--- src/rtl/link_symbols_pkg.sv ---
// Link symbol definitions shared by the transmit framer and the receive-side splitter.
// Holds the K-code byte values and the framer state encoding.
package link_symbols_pkg;

   localparam logic [7:0] K_STP = 8'hFB;
   localparam logic [7:0] K_SDP = 8'h5C;
   localparam logic [7:0] K_END = 8'hFD;
   localparam logic [7:0] K_EDB = 8'hFE;
   localparam logic [7:0] K_SKP = 8'h1C;
   localparam logic [7:0] K_IDL = 8'h7C;
   localparam logic [7:0] K_FTS = 8'h3C;
   localparam logic [7:0] K_COM = 8'hBC;

   typedef enum logic [2:0] {
      ST_IDLE,
      ST_START,
      ST_PAYLOAD,
      ST_END,
      ST_DRAIN,
      ST_SKP_COM,
      ST_SKP_SYM
   } framer_state_e;

   function automatic logic [7:0] start_symbol(input logic is_dllp);
      return is_dllp ? K_SDP : K_STP;
   endfunction

endpackage

--- src/rtl/skp_scheduler.sv ---
// Free-running interval counter that raises a sticky SKP request at every wrap.
// A wrap coinciding with clear keeps the request set.
module skp_scheduler #(
   parameter int SKP_INTERVAL = 64
) (
   input  logic clk,
   input  logic reset,
   input  logic clear,
   output logic pending
);

   localparam int CNT_W = (SKP_INTERVAL > 1) ? $clog2(SKP_INTERVAL) : 1;

   logic [CNT_W-1:0] cnt_q, cnt_d;
   logic             pending_q, pending_d;
   logic             wrap;

   always_comb begin
      wrap      = (cnt_q == CNT_W'(SKP_INTERVAL - 1));
      cnt_d     = wrap ? '0 : cnt_q + CNT_W'(1);
      pending_d = wrap | (pending_q & ~clear);
   end

   always_ff @(posedge clk or posedge reset) begin
      if (reset) begin
         cnt_q     <= '0;
         pending_q <= 1'b0;
      end else begin
         cnt_q     <= cnt_d;
         pending_q <= pending_d;
      end
   end

   assign pending = pending_q;

endmodule

--- src/rtl/tx_framer.sv ---
// Transmit framer: wraps handshaked packet bytes in STP/SDP..END, fills gaps with IDL,
// aborts underflowed packets with EDB and inserts COM+SKP ordered sets between packets.
module tx_framer
   import link_symbols_pkg::*;
#(
   parameter int SKP_INTERVAL = 64,
   parameter int SKP_LEN      = 3
) (
   input  logic       clk,
   input  logic       reset,
   input  logic       valid_in,
   input  logic [7:0] data_in,
   input  logic       last_in,
   input  logic       pkt_type_in,
   output logic       ready_out,
   output logic [7:0] data_out,
   output logic       k_out,
   output logic       valid_out
);

   framer_state_e state_q, state_d;
   logic          type_q, type_d;
   logic [2:0]    skp_cnt_q, skp_cnt_d;
   logic [7:0]    data_out_q, data_out_d;
   logic          k_out_q, k_out_d;
   logic          valid_out_q;
   logic          skp_pending;
   logic          skp_clear;

   skp_scheduler #(
      .SKP_INTERVAL(SKP_INTERVAL)
   ) u_skp_scheduler (
      .clk    (clk),
      .reset  (reset),
      .clear  (skp_clear),
      .pending(skp_pending)
   );

   always_comb begin
      state_d    = state_q;
      type_d     = type_q;
      skp_cnt_d  = skp_cnt_q;
      data_out_d = K_IDL;
      k_out_d    = 1'b1;
      ready_out  = 1'b0;
      skp_clear  = 1'b0;
      unique case (state_q)
         ST_IDLE, ST_END: begin
            data_out_d = (state_q == ST_END) ? K_END : K_IDL;
            // A pending ordered set takes priority over a waiting packet.
            if (skp_pending) begin
               state_d = ST_SKP_COM;
            end else if (valid_in) begin
               state_d = ST_START;
               type_d  = pkt_type_in;
            end else begin
               state_d = ST_IDLE;
            end
         end
         ST_START: begin
            data_out_d = start_symbol(type_q);
            state_d    = ST_PAYLOAD;
         end
         ST_PAYLOAD: begin
            ready_out = 1'b1;
            if (valid_in) begin
               data_out_d = data_in;
               k_out_d    = 1'b0;
               if (last_in) state_d = ST_END;
            end else begin
               data_out_d = K_EDB;
               state_d    = ST_DRAIN;
            end
         end
         ST_DRAIN: begin
            ready_out = 1'b1;
            if (valid_in && last_in) state_d = ST_IDLE;
         end
         ST_SKP_COM: begin
            data_out_d = K_COM;
            skp_clear  = 1'b1;
            skp_cnt_d  = '0;
            state_d    = ST_SKP_SYM;
         end
         ST_SKP_SYM: begin
            data_out_d = K_SKP;
            if (skp_cnt_q == 3'(SKP_LEN - 1)) begin
               state_d = ST_IDLE;
            end else begin
               skp_cnt_d = skp_cnt_q + 3'd1;
            end
         end
         default: state_d = ST_IDLE;
      endcase
   end

   always_ff @(posedge clk or posedge reset) begin
      if (reset) begin
         state_q     <= ST_IDLE;
         type_q      <= 1'b0;
         skp_cnt_q   <= '0;
         data_out_q  <= 8'h00;
         k_out_q     <= 1'b0;
         valid_out_q <= 1'b0;
      end else begin
         state_q     <= state_d;
         type_q      <= type_d;
         skp_cnt_q   <= skp_cnt_d;
         data_out_q  <= data_out_d;
         k_out_q     <= k_out_d;
         valid_out_q <= 1'b1;
      end
   end

   assign data_out  = data_out_q;
   assign k_out     = k_out_q;
   assign valid_out = valid_out_q;

endmodule

--- config.mk ---
export PLATFORM = asap7
export DESIGN_NAME = tx_framer
export DESIGN_NICKNAME = d
export VERILOG_FILES = /design/src/rtl/link_symbols_pkg.sv /design/src/rtl/skp_scheduler.sv /design/src/rtl/tx_framer.sv
export SDC_FILE = /design/constraint.sdc
export NUM_CORES = 1
export LEC_CHECK = 0
export BUFFER_PORTS_ARGS = -buffer_cell BUFx3_ASAP7_75t_R
export CORE_AREA = 1 1 7 7.2
export CORNER = WC
export DETAILED_ROUTE_END_ITERATION = 10
export DIE_AREA = 0 0 8 8.2
export PLACE_DENSITY = 0.8
export SETUP_SLACK_MARGIN = 10.0
export SYNTH_ARGS = -nofsm -noshare
export SYNTH_HDL_FRONTEND = slang
export SYNTH_HIERARCHICAL = 1
export SYNTH_MINIMUM_KEEP_SIZE = 0
export SYNTH_SLANG_ARGS = --single-unit
--- constraint.sdc ---
# times in ps, capacitances in fF
create_clock -name clk -period 380 [get_ports clk]
set_input_delay 0 -clock clk [delete_from_list [all_inputs] [get_ports clk]]
set_output_delay 0 -clock clk [all_outputs]
set_load 1 [all_outputs]
==> results of run 1 <==
## metrics by stage
step                      setup WS [ps]  utilization  instances  hold slack, ps  power (mW)
final                              27.8        0.671        240            7.93       0.208
after global routing               16.3        0.671        240            5.53       0.215
after CTS                          32.7        0.669        239            4.29       0.208
after detailed placement           53.4        0.600        206            25.0       0.177
after global placement             59.1        0.600        206            24.5       0.175
after floorplan                    50.1            -        138           -5.49       0.153
## registers in the layout, indices dropped and copies added (netlist names)
name,count
u_skp_scheduler/cnt_q,6
u_skp_scheduler/pending,1
state_q,3
k_out,1
valid_out,1
data_out,8
skp_cnt_q,3
type_q,1
## final cells by class
class / count / area [um^2]
Clock buffer: 3 / 0.219
Multi-Input combinational cell: 60 / 6.24
Inverter: 27 / 1.24
Clock inverter: 1 / 0.0729
Tap cell: 44 / 1.28
Sequential cell: 24 / 9.10
Fill cell: 187 / 11.6
Timing Repair Buffer: 56 / 4.42
Tie cell: 25 / 1.09
## what timing repair did
action                                  in CTS  in global routing
endpoints found under the setup margin       1                  0
hold buffers                                28                  1
setup buffers                                1                  0
hold endpoints to repair                    35                  1
gates resized for setup                      0                  0
## report_power, final
| part | internal (mW) | switching, mW |
|---|---|---|
| Sequential | 0.0707 | 0.00924 |
| Combinational | 0.0573 | 0.0457 |
| Clock | 0.00734 | 0.0176 |
| Total | 0.135 | 0.0725 |
## layout by cell type (no fill, tap or decap), drive strengths merged
cell,netlist,routed
BUF,2,59
INV,27,28
TIEHI,2,25
DFFASRHQN,24,24
OA21,11,11
AND3,6,6
AND2,5,5
AO21,5,5
XOR2,5,5
OR3,4,4
NAND2,4,4
AO32,3,3
OR4,3,3
OA211,2,2
NOR2,2,2
AND5,2,2
OR2,2,2
OAI21,2,2
OR5,2,2
AND4,1,1
OAI22,1,1
## Yosys cell counts (all sizes together)
library cell	n	area (um^2)
INV	27	1.24
DFFASRHQN	24	9.10
OA21	11	1.12
AND3	6	0.525
AND2	5	0.437
AO21	5	0.437
XOR2	5	0.802
NAND2	4	0.350
OR3	4	0.350
AO32	3	0.350
OR4	3	0.321
AND5	2	0.233
BUF	2	0.219
NOR2	2	0.175
OA211	2	0.233
OAI21	2	0.233
OR2	2	0.175
OR5	2	0.248
TIEHI	2	0.0875
AND4	1	0.102
OAI22	1	0.146
## worst paths after layout
path | endpoint | from | slack, ps
min in group asynchronous | u_skp_scheduler/cnt_q[4]$_DFF_PP0_ | reset | 20
max reg2reg | data_out[2]$_DFF_PP0_ | state_q[0]$_DFFE_PP0P_ | 28
max | data_out[2]$_DFF_PP0_ | state_q[0]$_DFFE_PP0P_ | 28
max in group asynchronous | data_out[0]$_DFF_PP0_ | reset | 275
min reg2reg | u_skp_scheduler/pending$_DFF_PP0_ | u_skp_scheduler/pending$_DFF_PP0_ | 80
min | data_out[1]$_DFF_PP0_ | data_in[1] | 8
## routing by layer
layer / routed length (um) / global-route usage / vias to the layer above
M6: 0 / 0 / 0
M1: - / - / 513
M3: 154 / 0.128 / 77
M7: 0 / 0 / -
M4: 29 / 0.0172 / 14
M5: 14 / 0.0291 / 0
M2: 109 / 0.133 / 679
## worst max-delay path, delay by kind of cell (launching register included)
kind | cells | cell delay (ps)
AND/OR/NAND/NOR | 2 | 66
AO/OA/AOI/OAI | 1 | 46
flip-flops | 1 | 130
buffers and inverters | 2 | 80
## kinds of logic (layout without fill, tap and decap cells)
group / count (synthesis) / after routing / synth area share
simple gates: 31 / 31 / 0.173
buf+inv: 29 / 87 / 0.0864
compound gates: 24 / 24 / 0.149
flops: 24 / 24 / 0.539
xor+xnor: 5 / 5 / 0.0475
other cells: 2 / 25 / 0.00518
==> flow_metrics.tcl, run 1 <==
set metrics [dict create \
    slew_headroom 0.291 \
    start_util 0.479 \
    slowest_delay_ps 130 \
    viasPerCell 5.35 \
    synthesis.area_um2 16.9 \
    fin_area_um2 23.7 \
    clk_latency_ps 75 \
    drv_slew 0 \
    fin_crit_ps 352 \
    ir_drop_mv 2.51 \
    io_buffers 23 \
    drive_above_1_share 0.459 \
    status "complete, no violations" \
    critPathKind "reg -> reg" \
    finalWeightedCongestion 0.489 \
    drc 0 \
    vias 1283 \
    cp.arrival_ps 397 \
    cts_tree "built" \
    synthCells 115 \
    startpoint_type "flip-flop" \
    grt_max_degree 18 \
    grt_first_pass_wirelength_um 531 \
    rsz0062_at_grt "false" \
    max_cap_viol_count 0 \
    rows 22 \
    path_cells "INVx1 -> AND2x2 -> AO32x1 -> BUFx2 -> NAND2x1" \
    powerDensity_nw_per_um2 8800 \
    yosysWarnings 33 \
    required_ps 425 \
    period_share 0.927 \
    hold_viol 0 \
    core_um2 35.3 \
    drtPass1Iterations 2 \
    drtIter0Drc 32 \
    worstMarginPinSlew_ps 227 \
    numCtsBuffers 3 \
    cts_buffer_depth 2 \
    dieHeight_um 8.20 \
    ant_nets 0 \
    diodes 0 \
    avgSynthCellArea_um2 0.147 \
    totalWireLength_um 308 \
    end_kind "flip-flop" \
    post_drt_wl_per_cell_um 1.28 \
    hold_path_depth 4 \
    clk_pin_slew_ps 65 \
    hold_class "in -> reg" \
    fin_skew_ps 8.98 \
    cpMaxStageDelayCell "DFFASRHQNx1" \
    dieArea_um2 65.6 \
    area_growth_pct 40.2 \
    grt_pass1_vias 1222 \
    hpwl_um 229 \
    ys_ff_latch 24 \
    io_pins 24 \
    finalSetupViolCount 0 \
    cts_max_level 1 \
    die_w_um 8 \
    synth_seq_area_share 0.539 \
    ys_types 26 \
    cts-root-buf "BUFx2" \
    cts_sinks 24 \
    final_nets 210 \
    grtUsageTotal 0.0626 \
    tns_ps 0 \
    placed_cell_area_um2 21.2 \
    rr_worst_depth 5 \
    cellLeakagePower_nw 242 \
    max_freq_ghz 2.84 \
    cp_max_fo 7 \
    globalRouteOverflowTotal 0 \
]
(Power assumes the default switching activity.)
==> inputs of run 2 (changes only) <==
==> constraint.sdc (replaced) <==
# times in ps, capacitances in fF
create_clock -name clk -period 410 [get_ports clk]
set_input_delay 0 -clock clk [delete_from_list [all_inputs] [get_ports clk]]
set_output_delay 0 -clock clk [all_outputs]
set_load 1 [all_outputs]
==> flow_metrics.tcl, run 2 (same netlist as run 1, synthesis figures left out) <==
set metrics [dict create \
    status "complete, no violations" \
    rows 22 \
    ant_nets 0 \
    hold_viol 0 \
    cts-hold-fix-buffers 26 \
    dieHeight_um 8.20 \
    grt_use_m2 0.129 \
    numCtsBuffers 3 \
    core_um2 35.3 \
    largest_reg_flops 8 \
    io_buffers 23 \
    cts-root-buf "BUFx2" \
    startpoint_type "flip-flop" \
    fin_total_pwr_uw 198 \
    dieArea_um2 65.6 \
    finalSetupViolCount 0 \
    critPathKind "reg -> reg" \
    cts_resized 0 \
    grt_first_pass_wirelength_um 567 \
    drtPass1Iterations 3 \
    end_kind "flip-flop" \
    globalRouteOverflowTotal 0 \
    grt_util_m4 0.0166 \
    fill_cells 185 \
    powerDensity_nw_per_um2 8390 \
    cts_tree "built" \
    clk_latency_ps 74 \
    drv_slew 0 \
    hold_slack_ps 6.37 \
    ir_drop_mv 2.36 \
    post_drt_wl_per_cell_um 1.40 \
    die_w_um 8 \
    r2r_slack_ps 27 \
    final_nets 208 \
    crit_top_cell "BUFx2" \
    drc 0 \
    cp_max_fo 7 \
    grt_pass1_vias 1345 \
    path_cells "INVx1 -> AND2x2 -> AO32x1 -> BUFx2 -> NAND2x1 -> BUFx2" \
    rsz0062_at_grt "false" \
    drive_above_1_share 0.454 \
    area_growth_pct 39.9 \
    grt_max_degree 18 \
    critical_path.top_delay_family "flip-flops" \
    hold_class "in -> reg" \
    vias 1295 \
    tns_ps 0 \
    cts_sinks 24 \
    postCtsSetupRepairBufs 0 \
    grtUsageTotal 0.0677 \
    drtIter0Drc 44 \
    layout_common_cells "BUFx2, TIEHIx1, INVx1, DFFASRHQNx1, BUFx3" \
    start_util 0.479 \
    critical_path.n_buffers_inverters 3 \
    diodes 0 \
    slew_headroom 0.299 \
    io_pins 24 \
    cellLeakagePower_nw 240 \
    clk_pin_slew_ps 61 \
    cts_buffer_depth 2 \
    worstMarginPinSlew_ps 224 \
    hpwl_um 230 \
    grt.busiest_layer "M3" \
    slowest_delay_ps 131 \
    finalWeightedCongestion 0.479 \
    cts_max_level 1 \
    period_share 0.933 \
    fin_skew_ps 7.35 \
    cpMaxStageDelayCell "DFFASRHQNx1" \
    fin_crit_ps 383 \
    cp.arrival_ps 438 \
    viasPerCell 5.44 \
    max_freq_ghz 2.61 \
    required_ps 465 \
    final_common_cell "BUFx2" \
    grtUsagem3 0.154 \
    max_cap_viol_count 0 \
    totalWireLength_um 333 \
]
==> run 2: layout make-up <==
class / instances / area (um^2) / share of cell area
Multi-Input combinational cell: 60 / 6.24 / 0.264
Timing Repair Buffer: 54 / 4.27 / 0.181
Sequential cell: 24 / 9.10 / 0.385
Clock buffer: 4 / 0.394 / 0.0167
Inverter: 27 / 1.24 / 0.0525
Tie cell: 25 / 1.09 / 0.0463
Tap cell: 44 / 1.28 / 0.0543
==> run 2: layer usage <==
layer  vias to the layer above  wire (um)
M2                         709        112
M7                           -          0
M6                           0          0
M5                           0         14
M4                          12         26
M3                          65        180
M1                         509          -
==> run 2: worst register-to-register path: cells and delay by family, from the launching register on <==
family                 cells  stage delay [ps]
and+or+nand+nor            2               68
buffers and inverters      3              117
DFF                        1              131
AOI/OAI and AO/OA          1               47
==> run 2: worst paths after layout <==
| kind | endpoint | cells after the start | startpoint |
|---|---|---|---|
| worst min-delay path | data_out[7]$_DFF_PP0_ | 4 | data_in[7] |
| min in group asynchronous | state_q[0]$_DFFE_PP0P_ | 4 | reset |
| worst max-delay path | data_out[2]$_DFF_PP0_ | 6 | state_q[0]$_DFFE_PP0P_ |
| worst max register to register | data_out[2]$_DFF_PP0_ | 6 | state_q[0]$_DFFE_PP0P_ |
| worst min register to register | u_skp_scheduler/pending$_DFF_PP0_ | 1 | u_skp_scheduler/cnt_q[5]$_DFF_PP0_ |
| max in group asynchronous | data_out[3]$_DFF_PP0_ | 4 | reset |
==> run 2: stage by stage <==
stage / instance area, um^2 / instances / util / setup slack, ps
detailed placement: 21.2 / 206 / 0.600 / 64.4
floorplan: 17.9 / 138 / - / 80.1
finish: 23.6 / 238 / 0.669 / 27.4
CTS: 23.5 / 236 / 0.665 / 28.0
global route: 23.6 / 238 / 0.669 / 16.2
global placement: 21.2 / 206 / 0.600 / 74.6
==> run 2: power by group <==
group | switching, mW | total [mW] | internal, mW | leakage [nW]
logic | 0.0412 | 0.0939 | 0.0525 | 176
registers | 0.0104 | 0.0760 | 0.0656 | 58.7
clock network | 0.0160 | 0.0283 | 0.0123 | 6.13
total | 0.0675 | 0.198 | 0.130 | 240
